File: src/rtl/icap_pkg.sv
`default_nettype none
// ============================================================================
// icap_pkg
// Shared ICAPE2 configuration words, register addresses and reader states.
// Revision: 1.0
// ============================================================================
package icap_pkg;

  localparam logic [31:0] c_dummy           = 32'hFFFF_FFFF;
  localparam logic [31:0] c_sync            = 32'hAA99_5566;
  localparam logic [31:0] c_noop            = 32'h2000_0000;
  localparam logic [31:0] c_type1_rd_base   = 32'h2800_0001;
  localparam logic [31:0] c_type1_wr_cmd    = 32'h3000_8001;
  localparam logic [31:0] c_cmd_desync      = 32'h0000_000D;
  localparam logic [31:0] c_cmd_iprog       = 32'h0000_000F;
  localparam logic [31:0] c_type1_wr_wbstar = 32'h3002_0001;

  localparam logic [4:0] c_addr_stat    = 5'h07;
  localparam logic [4:0] c_addr_idcode  = 5'h0C;
  localparam logic [4:0] c_addr_wbstar  = 5'h10;
  localparam logic [4:0] c_addr_bootsts = 5'h16;

  typedef enum logic [4:0] {
    ST_IDLE     = 5'd0,
    ST_W_DUMMY  = 5'd1,
    ST_W_SYNC   = 5'd2,
    ST_W_NOP1   = 5'd3,
    ST_W_NOP2   = 5'd4,
    ST_W_RDHDR  = 5'd5,
    ST_W_NOP3   = 5'd6,
    ST_W_NOP4   = 5'd7,
    ST_TA1      = 5'd8,
    ST_TA2      = 5'd9,
    ST_RD_WAIT  = 5'd10,
    ST_TB1      = 5'd11,
    ST_TB2      = 5'd12,
    ST_W_CMDHDR = 5'd13,
    ST_W_DESYNC = 5'd14,
    ST_W_NOP5   = 5'd15,
    ST_W_NOP6   = 5'd16,
    ST_FINISH   = 5'd17
  } state_t;

  // Type-1 read header: one-word read of the addressed register (addr at [17:13]).
  function automatic logic [31:0] rd_header(input logic [4:0] addr);
    return c_type1_rd_base | {14'd0, addr, 13'd0};
  endfunction

endpackage
`default_nettype wire

File: src/rtl/icap_bitswap.sv
`default_nettype none
// ============================================================================
// icap_bitswap
// Per-byte bit reversal between natural word order and ICAPE2 bus order.
// Revision: 1.0
// ============================================================================
module icap_bitswap (
  input  logic [31:0] i_data,
  output logic [31:0] o_data
);

  for (genvar b = 0; b < 4; b++) begin : g_byte
    for (genvar k = 0; k < 8; k++) begin : g_bit
      assign o_data[8*b + k] = i_data[8*b + 7 - k];
    end
  end

endmodule
`default_nettype wire

File: src/rtl/icap_reg_reader.sv
`default_nettype none
// ============================================================================
// icap_reg_reader
// Reads one 7-series configuration register over ICAPE2 (sync, read, desync).
// Revision: 1.0
// ============================================================================
module icap_reg_reader
  import icap_pkg::*;
#(
  parameter int READ_WAIT = 4
) (
  input  logic        clk,
  input  logic        reset,
  input  logic        req,
  input  logic [4:0]  reg_addr,
  output logic        busy,
  output logic        done,
  output logic [31:0] rd_data,
  output logic        icap_csib,
  output logic        icap_rdwrb,
  output logic [31:0] icap_i,
  input  logic [31:0] icap_o
);

  state_t      r_state;
  state_t      w_state_nxt;
  logic [4:0]  r_addr;
  logic [3:0]  r_wait_cnt;
  logic        w_wait_last;
  logic        w_csib_nxt;
  logic        w_rdwrb_nxt;
  logic        w_busy_nxt;
  logic        w_done_nxt;
  logic [31:0] w_word_nxt;
  logic [31:0] w_icap_i_nxt;
  logic [31:0] w_rd_swapped;

  assign w_wait_last = (r_wait_cnt == 4'(READ_WAIT - 1));

  always_comb begin
    w_state_nxt = ST_IDLE;
    case (r_state)
      ST_IDLE:     w_state_nxt = req ? ST_W_DUMMY : ST_IDLE;
      ST_W_DUMMY:  w_state_nxt = ST_W_SYNC;
      ST_W_SYNC:   w_state_nxt = ST_W_NOP1;
      ST_W_NOP1:   w_state_nxt = ST_W_NOP2;
      ST_W_NOP2:   w_state_nxt = ST_W_RDHDR;
      ST_W_RDHDR:  w_state_nxt = ST_W_NOP3;
      ST_W_NOP3:   w_state_nxt = ST_W_NOP4;
      ST_W_NOP4:   w_state_nxt = ST_TA1;
      ST_TA1:      w_state_nxt = ST_TA2;
      ST_TA2:      w_state_nxt = ST_RD_WAIT;
      ST_RD_WAIT:  w_state_nxt = w_wait_last ? ST_TB1 : ST_RD_WAIT;
      ST_TB1:      w_state_nxt = ST_TB2;
      ST_TB2:      w_state_nxt = ST_W_CMDHDR;
      ST_W_CMDHDR: w_state_nxt = ST_W_DESYNC;
      ST_W_DESYNC: w_state_nxt = ST_W_NOP5;
      ST_W_NOP5:   w_state_nxt = ST_W_NOP6;
      ST_W_NOP6:   w_state_nxt = ST_FINISH;
      ST_FINISH:   w_state_nxt = ST_IDLE;
      default:     w_state_nxt = ST_IDLE;
    endcase
  end

  // Outputs are decoded from the next state and registered, so the ICAP pins
  // are glitch-free and rdwrb only moves in the csib=1 turnaround states.
  always_comb begin
    w_csib_nxt  = 1'b1;
    w_rdwrb_nxt = 1'b0;
    w_word_nxt  = c_dummy;
    w_busy_nxt  = 1'b1;
    w_done_nxt  = 1'b0;
    case (w_state_nxt)
      ST_IDLE:     w_busy_nxt = 1'b0;
      ST_W_DUMMY:  w_csib_nxt = 1'b0;
      ST_W_SYNC:   begin w_csib_nxt = 1'b0; w_word_nxt = c_sync;          end
      ST_W_NOP1,
      ST_W_NOP2,
      ST_W_NOP3,
      ST_W_NOP4,
      ST_W_NOP5,
      ST_W_NOP6:   begin w_csib_nxt = 1'b0; w_word_nxt = c_noop;          end
      ST_W_RDHDR:  begin w_csib_nxt = 1'b0; w_word_nxt = rd_header(r_addr); end
      ST_TA1:      w_rdwrb_nxt = 1'b0;
      ST_TA2:      w_rdwrb_nxt = 1'b1;
      ST_RD_WAIT:  begin w_csib_nxt = 1'b0; w_rdwrb_nxt = 1'b1;           end
      ST_TB1:      w_rdwrb_nxt = 1'b1;
      ST_TB2:      w_rdwrb_nxt = 1'b0;
      ST_W_CMDHDR: begin w_csib_nxt = 1'b0; w_word_nxt = c_type1_wr_cmd;  end
      ST_W_DESYNC: begin w_csib_nxt = 1'b0; w_word_nxt = c_cmd_desync;    end
      ST_FINISH:   w_done_nxt = 1'b1;
      default:     w_busy_nxt = 1'b0;
    endcase
  end

  icap_bitswap u_swap_wr (
    .i_data (w_word_nxt),
    .o_data (w_icap_i_nxt)
  );

  icap_bitswap u_swap_rd (
    .i_data (icap_o),
    .o_data (w_rd_swapped)
  );

  always_ff @(posedge clk or negedge reset) begin
    if (!reset) begin
      r_state    <= ST_IDLE;
      r_addr     <= 5'd0;
      r_wait_cnt <= 4'd0;
      icap_csib  <= 1'b1;
      icap_rdwrb <= 1'b0;
      icap_i     <= c_dummy;  // all-ones is its own bit swap
      busy       <= 1'b0;
      done       <= 1'b0;
      rd_data    <= 32'd0;
    end else begin
      r_state    <= w_state_nxt;
      icap_csib  <= w_csib_nxt;
      icap_rdwrb <= w_rdwrb_nxt;
      icap_i     <= w_icap_i_nxt;
      busy       <= w_busy_nxt;
      done       <= w_done_nxt;
      if (r_state == ST_IDLE && req) begin
        r_addr <= reg_addr;
      end
      if (r_state == ST_RD_WAIT && !w_wait_last) begin
        r_wait_cnt <= r_wait_cnt + 4'd1;
      end else begin
        r_wait_cnt <= 4'd0;
      end
      if (r_state == ST_RD_WAIT && w_wait_last) begin
        rd_data <= w_rd_swapped;
      end
    end
  end

endmodule
`default_nettype wire

File: config.mk
export PLATFORM = ihp-sg13g2
export DESIGN_NAME = icap_reg_reader
export DESIGN_NICKNAME = d
export VERILOG_FILES = /design/src/rtl/icap_pkg.sv /design/src/rtl/icap_bitswap.sv /design/src/rtl/icap_reg_reader.sv
export SDC_FILE = /design/constraint.sdc
export NUM_CORES = 1
export LEC_CHECK = 0
export ABC_AREA = 1
export BUFFER_PORTS_ARGS = -buffer_cell sg13g2_buf_2
export CAP_MARGIN = 20
export CORE_ASPECT_RATIO = 1.2
export CORE_MARGIN = 17
export CORE_UTILIZATION = 54
export DETAILED_ROUTE_END_ITERATION = 10
export PLACE_DENSITY = 0.85
export SYNTH_ARGS = -nofsm -noshare
export SYNTH_HDL_FRONTEND = slang
export SYNTH_SLANG_ARGS = --single-unit
export TNS_END_PERCENT = 20
File: constraint.sdc
create_clock -name clk -period 2.12 [get_ports clk]
set_input_delay 0.106 -clock clk [delete_from_list [all_inputs] [get_ports clk]]
set_output_delay 0.106 -clock clk [all_outputs]
set_load 0.05 [all_outputs]
Word-level counts from Yosys, hierarchy flattened:

Cells that the tools add are included.

* flip-flop bits (word level): 82
* input port bits: 40
* output and inout port bits: 68
* logic and storage cells: 62

* add/subtract/negate cells: 1
* equal/unequal tests: 34
* multiplexer cells: 9
* reduce and logical (&&, ||, !) cells: 9

Operators with widths (number)
* one-hot mux 32 bit (5 select lines): 1
* one-hot mux 5 bit (17 select lines): 1
* == test 5 x 4 -> 1 bit (second input constant): 16
* == test 5 x 3 -> 1 bit (second input constant): 8
* == test 5 x 2 -> 1 bit (second input constant): 4
* OR reduction 17 bit: 1
* == test 5 bit (second input constant): 3
* OR reduction 12 bit: 1
* == test 5 x 1 -> 1 bit (second input constant): 2
* 2-to-1 mux 1 bit: 6
* OR reduction 6 bit: 1
* zero test 5 bit: 1
* adder 4 x 1 -> 4 bit (second input constant): 1
* == test 4 x 2 -> 1 bit (second input constant): 1
* 2-to-1 mux 4 bit: 1
* logical AND 1 bit: 3
* OR reduction 3 bit: 1
* zero test 1 bit: 1

Depth between registers and ports, before layout:

Gate-level depths: netlist (run 1).

* word-level depth: 6
* gate-level depth with buffers: 9
* gate-level depth less buffers: 9

Modules after synthesis:

From an unflattened synthesis (run 1), not the netlist that was laid out.

* cell total of the unflattened synthesis: 352
* area, all modules: 6490.1 µm²

Modules (own cells, without submodules)
* icap_reg_reader: times used 1, cells an instance 288, area an instance 6025.6 µm², sequential area each 4017.1 µm²
* icap_bitswap: times used 2, cells an instance 32, area an instance 232.2 µm², sequential area each 0.0 µm²

Worst setup path before layout (run 1):

OpenSTA, ideal clock, no wires.

* kind: register to register
* start point: register r_state[3]
* end point: register rd_data[10]
* library setup time: 0.123 ns
* data arrival time: 0.897 ns
* required time: 1.997 ns
* setup slack: 1.099 ns
* stages on the path, launching flop included: 7
* buffers on the path: 3
* period minus slack after synthesis: 1.021 ns
* path through: dfrbpq_1 > buf_8 > nand4_1 > nor2b_2 > buf_8 > buf_16 > mux2_1

* longest elaborated chain between the ends: 2

Ends and longest elaborated chain
* start, declared: line icap_reg_reader.sv:25 `state_t r_state;`
* start signal, assigned: line icap_reg_reader.sv:118 `r_state <= w_state_nxt;`
* == test 5 x 4 -> 1 bit: line icap_reg_reader.sv:132 `if (r_state == ST_RD_WAIT && w_wait_last) begin`
* logical AND 1 bit: line icap_reg_reader.sv:132
* end signal, assigned: line icap_reg_reader.sv:133 `rd_data <= w_rd_swapped;`
* end, declared: line icap_reg_reader.sv:18 `output logic [31:0] rd_data,`

Every way passes these cells.
A chain may end at the register's enable or synchronous reset.

Final worst setup path (run 1):

* start point: register r_state[4]
* end point: register rd_data[24]

The elaborated chain is that of the path after synthesis.

==> results_dict.tcl, run 1 <==
set metrics [dict create \
    combPwrFrac_pct 31.4 \
    grt_overflow 0 \
    avgSynthCellArea_um2 21.81 \
    synthXorXnorAreaFrac_pct 0.2997 \
    tapCellCount 0 \
    hold_violations 0 \
    hpwl_mm 7.397 \
    rows 26 \
    cts_tree "done" \
    nets 419 \
    path_class "reg2reg" \
    critPathTopFamily "simple AND/OR/NAND/NOR gates" \
    setup_tns_ps 0 \
    tightest_slew_ps 268.4 \
    rr_endpoint "rd_data[24]" \
    antenna_left 0 \
    clkSinkCount 63 \
    synth_mux_area_share_pct 13.86 \
    switchingPower_mw 1.377 \
    yosys_warnings 1 \
    power.leakage_nw 174.0 \
    hold_class "in2reg" \
    crit_top_cell "buf_1" \
    path_clk_slew_ps 30 \
    wl_metal3_mm 3.907 \
    required_ps 2330 \
    num_io_pins 108 \
    first_iter_violations 173 \
    max_stage_delay_ps 260 \
    dr_wl_metal4_um 354 \
    grt_pass1_vias 2155 \
    crit_arrival_ps 1770 \
    metal2_length_mm 7.020 \
    critPathCapture "rd_data[24]" \
    drv_fanout 1 \
    relSlewSlack_pct 89.30 \
    crit_fanout 8 \
    period_needed_ps 1565 \
    place_congestion 0.4921 \
    numCtsBuffers 17 \
    firstDrtPassIters 4 \
    cts_resized 0 \
    synth_area_leader_cell "dfrbpq_1" \
    grt_max_degree 17 \
    totalWireLength_mm 11.28 \
    critPathLaunch "r_state[4]" \
    slowest_stage "nor2b_2" \
    maxCapViolCount 0 \
    track_usage_pct 9.713 \
    antenna_found_initial 0 \
    finClkSkew_ps 6.006 \
    grt_pass1_wl_mm 16.97 \
    status "finished with violations" \
    cts-root-buf "buf_4" \
    crit_path_end_kind "register" \
    netlist-cell-type-count 22 \
    drc_errors 0 \
    netlist_instances 222 \
    path_cells "nor2_2 > nand4_1 > nor2b_2 > buf_1 > buf_1 > mux2_1" \
    initial_core_util_pct 57.35 \
    port_buffers 107 \
    max-vdd-ir-drop_mv 6.140 \
    synth-simple-area-share_pct 8.992 \
    synth_compound_area_share_pct 2.922 \
    start_kind "register" \
    yosysSeqAreaShare_pct 63.73 \
    pwr-share-clk_pct 21.2 \
    num_antenna_cells 0 \
    post_drt_wl_per_cell_um 29.85 \
    rr_worst_depth 6 \
    clock_latency_ps 330 \
    die_w_um 120.4 \
    yosysTopAreaCellShare_pct 63.73 \
    clock_path_buffers 2 \
    power_density_nw_per_um2 645.3 \
    finalSetupViolations 0 \
    final.period_utilization_pct 73.84 \
    violations "fanout limit" \
    cp.depth 6 \
    core_area_um2 8444 \
    finalPower_mw 4.280 \
    slew_viol_final 0 \
    synth_comb_area_leader "multiplexers" \
    synthToLayoutAreaGrowth_pct 36.98 \
    p_int_mw 2.903 \
    rsz0062_at_grt "false" \
    layout-drive-gt1-share_pct 34.13 \
    htreeDepth 4 \
    synthTopCellsByArea "dfrbpq_1 (64%), mux2_1 (14%), inv_1 (3.3%)" \
    die_area_um2 16590 \
    r2r_slack_ps 550 \
    synth_nets 262 \
    seqPwrFrac_pct 47.3 \
    final_util_pct 78.56 \
    ys_ff_latch 63 \
    p_sw_share_pct 32.18 \
    synth.cell_area_um2 4843 \
    die_h_um 137.7 \
    max_clock_freq_ghz 0.6388 \
    cp_num_buf_inv 2 \
    vias_per_cell 5.550 \
    dr_total_vias 2098 \
    whs_path_depth 5 \
    r2r-start "r_state[4]" \
]
[routing by layer]
layer / global-route usage (%) / up-vias / share of wire (%)
Metal5: 0 / - / 0
Metal4: 0.1911 / 0 / 3.1
Metal3: 12.02 / 56 / 35
Metal2: 28.26 / 966 / 62
Metal1: - / 1076 / -
[cells in the mapped netlist]
library cell and count:
a21oi_1 9, a221oi_1 1, and3_1 1, buf_1 20, buf_16 3, buf_8 2, dfrbpq_1 63, inv_1 29
inv_2 1, mux2_1 37, nand2_1 14, nand3_1 4, nand3b_1 1, nand4_1 2, nor2_1 15, nor2_2 2
nor2b_1 1, nor2b_2 1, nor3_1 9, nor3_2 1, o21ai_1 5, xnor2_1 1
[cell families after synthesis]
family,Yosys count
buffers and inverters,55
DFF,63
and+or+nand+nor,51
muxes,37
AOI/OAI and AO/OA,15
xor gates and xnor gates,1
[flip-flops by register name, indices dropped and copies added (netlist names)]
register	count
rd_data	32
icap_i	13
r_addr	5
r_state	5
r_wait_cnt	4
busy	1
done	1
icap_csib	1
icap_rdwrb	1
[worst min path at each step]
stage / slack [ps] / start / end
2_1_floorplan: 200 / reset / busy
3_3_place_gp: 260 / r_wait_cnt[0] / r_wait_cnt[0]
3_5_place_dp: 260 / r_wait_cnt[0] / r_wait_cnt[0]
4_1_cts: 170 / req / icap_csib
5_1_grt: 180 / req / r_addr[4]
6_report: 170 / req / icap_csib
[layout by cell type (no fill, tap or decap), types with 2 or more instances in the layout]
cell           count
a21oi_1            9
nand2_1           14
nand4_1            2
o21ai_1            5
nor2_2             2
buf_2            107
inv_1             30
nand3_1            4
buf_8             16
nor2_1            15
dfrbpq_1          63
buf_1             18
dlygate4sd3_1     38
nor3_1             9
mux2_1            37
[tightest hold or removal path, cell delays in order]
cell and delay [ps]:
buf_2 70, o21ai_1 60, nor2_1 110, nor3_1 60, nand2_1 40
[metrics by stage]
step	hold slack, ps	area (µm²)	setup slack (ps)	instances
after global routing	184.5	6633	437.5	378
after global placement	256.5	5616	661.1	322
after floorplan	203.0	4843	1099	222
after detailed placement	262.3	5616	572.6	322
final	172.3	6633	554.6	378
after CTS	172.4	6633	572.4	378
[what timing repair did]
action,4_1_cts,5_1_grt
hold buffers,38,0
setup buffers,0,0
endpoints found under the hold margin,38,0
[power by group through the flow]
stage / Clock (mW) / Combinational, mW / Sequential, mW
2_1_floorplan: 0 / 0.935 / 2.05
3_3_place_gp: 0 / 1.27 / 2.03
3_5_place_dp: 0 / 1.29 / 2.04
4_1_cts: 0.888 / 1.33 / 2.02
5_1_grt: 0.975 / 1.44 / 2.04
6_report: 0.909 / 1.35 / 2.03
[layout make-up]
| type | count | area (µm²) |
|---|---|---|
| fillers | 318 | 1811 |
| clock buffers | 17 | 391.9 |
| flip-flops and latches | 63 | 3086 |
| clock inverters | 1 | 5.443 |
| multi-input cells | 104 | 1263 |
| repair buffers | 163 | 1722 |
| inverters | 30 | 165.1 |
No activity file was read; power rests on OpenSTA's default activity.
==> run 2: changes to the inputs <==
Settings changed: ABC_AREA 1 to 0, CORE_UTILIZATION 54 to 50, PLACE_DENSITY 0.85 to 0.79.
Clock period 2.12 ns to 1.55 ns, I/O delays scaled along.
==> run 2 against run 1 <==
Compared with the run above: the flow still finishes with violations (fanout limit); via count increased by 2.9%; fmax increased by 11%; count of clock-buffer cells in the layout unchanged; non-clock buffer count increased by 13; utilization decreased by 7.0 points; setup slack got worse by 420 ps; first-iteration DRC count decreased by 3.5%; die area increased by 8.6%; synthesized cell count increased by 5.0%; critical path type unchanged.
==> results_dict.tcl, run 2 <==
set metrics [dict create \
    layout-drive-gt1-share_pct 31.74 \
    max_stage_delay_ps 300 \
    yosys_warnings 1 \
    clock_latency_ps 330 \
    path_class "reg2reg" \
    setup_tns_ps 0 \
    rsz0062_at_grt "false" \
    netlist_top_cells_count "dfrbpq_1 (63), mux2_1 (37), buf_1 (25), inv_1 (20), nor2_1 (14)" \
    synthToLayoutAreaGrowth_pct 37.11 \
    r2r_slack_ps 140 \
    hold_violations 0 \
    wl_metal3_mm 3.945 \
    path_clk_slew_ps 30 \
    netlist-cell-type-count 24 \
    max-vdd-ir-drop_mv 10.61 \
    maxCapViolCount 0 \
    period_needed_ps 1412 \
    final.period_utilization_pct 91.10 \
    rows 28 \
    drv_fanout 1 \
    synth.cell_area_um2 5011 \
    whs_path_depth 1 \
    synth.most_common_cell "dfrbpq_1" \
    vias_per_cell 5.438 \
    avgSynthCellArea_um2 21.51 \
    layout.cells.most_common "buf_2" \
    netlist_instances 233 \
    max_clock_freq_ghz 0.7082 \
    slew_viol_final 0 \
    htreeDepth 4 \
    finClkSkew_ps 3.320 \
    tightest_slew_ps 304.7 \
    relSlewSlack_pct 87.85 \
    layout_common_cells "buf_2 (108), dfrbpq_1 (63), dlygate4sd3_1 (39), mux2_1 (37), buf_1 (29)" \
    core_area_um2 9602 \
    metal2_length_mm 6.616 \
    cts-root-buf "buf_4" \
    synthTopCellsByArea "dfrbpq_1 (62%), mux2_1 (13%), buf_1 (3.6%)" \
    power.leakage_nw 239.6 \
    cts_setup_buffers 0 \
    port_buffers 107 \
    die_area_um2 18010 \
    violations "fanout limit" \
    track_usage_pct 8.632 \
    final_util_pct 71.56 \
    cts_tree "done" \
    rr_worst_depth 5 \
    clkSinkCount 63 \
    yosysSeqAreaShare_pct 61.59 \
    post_drt_wl_per_cell_um 27.62 \
    antenna_found_initial 0 \
    ys_ff_latch 63 \
    dr_wl_metal4_um 394 \
    path_cells "inv_1 > nand3b_1 > or4_1 > buf_1 > mux2_1" \
    numCtsBuffers 17 \
    power_density_nw_per_um2 879.6 \
    largest_reg_flops 32 \
    antenna_left 0 \
    cts_resized 0 \
    slowest_stage "or4_1" \
    firstDrtPassIters 4 \
    crit_fanout 8 \
    initial_core_util_pct 52.19 \
    fillers 390 \
    grt_pass1_wl_mm 16.41 \
    hpwl_mm 7.715 \
    finalSetupViolations 0 \
    top_register "rd_data" \
    holdBufCountCts 39 \
    dr_total_vias 2159 \
    die_h_um 143.7 \
    num_io_pins 108 \
    synth_area_leader_cell "dfrbpq_1" \
    grt_overflow 0 \
    grt_max_degree 17 \
    grt_pass1_vias 2218 \
    top_regs "rd_data x32, icap_i x13" \
    crit_arrival_ps 1620 \
    first_iter_violations 167 \
    tapCellCount 0 \
    hold_class "reg2reg" \
    clock_path_buffers 2 \
    place_congestion 0.4981 \
    die_w_um 125.4 \
    synth_nets 273 \
    status "finished with violations" \
    num_antenna_cells 0 \
    start_kind "register" \
    totalWireLength_mm 10.97 \
    required_ps 1760 \
    yosysTopAreaCellShare_pct 61.59 \
    nets 438 \
    drc_errors 0 \
    crit_path_end_kind "register" \
    dominantRegCellSynth "dfrbpq_1" \
]
==> run 2: changes by cell type in the layout (fill, tap and decap cells not counted), sizes merged, moves of 3 or more <==
cell | previous run | this run
inv | 31 | 21
nand2b | 0 | 4
a21o | 0 | 5
nor2 | 17 | 14
nand3 | 4 | 1
nand2 | 14 | 9
and2 | 0 | 6
o21ai | 5 | 13
nor2b | 2 | 6
nor3 | 10 | 2
buf | 142 | 154
==> run 2: final timing paths <==
path                                  from           to
worst max-delay path            r_state[2]  rd_data[29]
worst min-delay path             r_addr[3]   icap_i[23]
worst max register to register  r_state[2]  rd_data[29]
worst min register to register   r_addr[3]   icap_i[23]
max in group asynchronous            reset   r_state[0]
min in group asynchronous            reset    icap_i[8]
==> run 2: layout make-up <==
| cell class | instances | area [µm²] | area share (%) |
|---|---|---|---|
| Timing Repair Buffer | 176 | 1827 | 26.59 |
| Multi-Input combinational cell | 120 | 1452 | 21.12 |
| Inverter | 20 | 108.9 | 1.584 |
| Clock buffer | 17 | 391.9 | 5.704 |
| Sequential cell | 63 | 3086 | 44.92 |
| Clock inverter | 1 | 5.443 | 0.07922 |
==> run 2: layer usage <==
metal	GRT usage [%]	share of wire (%)
Metal5	0	0.082
Metal4	0.4898	3.6
Metal3	11.01	36
Metal2	25.14	60
==> run 2: cells by family after synthesis <==
family,share of synthesized area (%)
flip-flops,61.59
buffers and inverters,9.450
AND/OR/NAND/NOR,8.364
multiplexers,13.40
AO/OA/AOI/OAI,6.045
XOR/XNOR,1.159
==> run 2: power by group <==
part | total (mW) | internal [mW] | switching, mW
clock | 1.20 | 0.777 | 0.426
combinational | 2.05 | 0.650 | 1.40
sequential | 2.80 | 2.67 | 0.121
total | 6.04 | 4.10 | 1.94
==> run 2: stage by stage <==
| step | worst slack, ps | cells | area, µm² | hold WS (ps) | power, mW |
|---|---|---|---|---|---|
| after CTS | 131.1 | 397 | 6871 | 282.3 | 6.064 |
| after global placement | 216.8 | 338 | 5822 | 269.4 | 4.765 |
| final | 138.0 | 397 | 6871 | 278.2 | 6.044 |
| after floorplan | 449.6 | 233 | 5011 | 174.5 | 4.265 |
| after global routing | 14.48 | 397 | 6871 | 295.0 | 6.302 |
| after detailed placement | 141.2 | 340 | 5837 | 270.3 | 4.788 |
==> run 2: critical path: cells and delay by family, from the launching register on <==
family / cells / cell delay (ps)
AND/OR/NAND/NOR: 2 / 510
buffers and inverters: 2 / 360
flip-flops: 1 / 230
multiplexers: 1 / 180
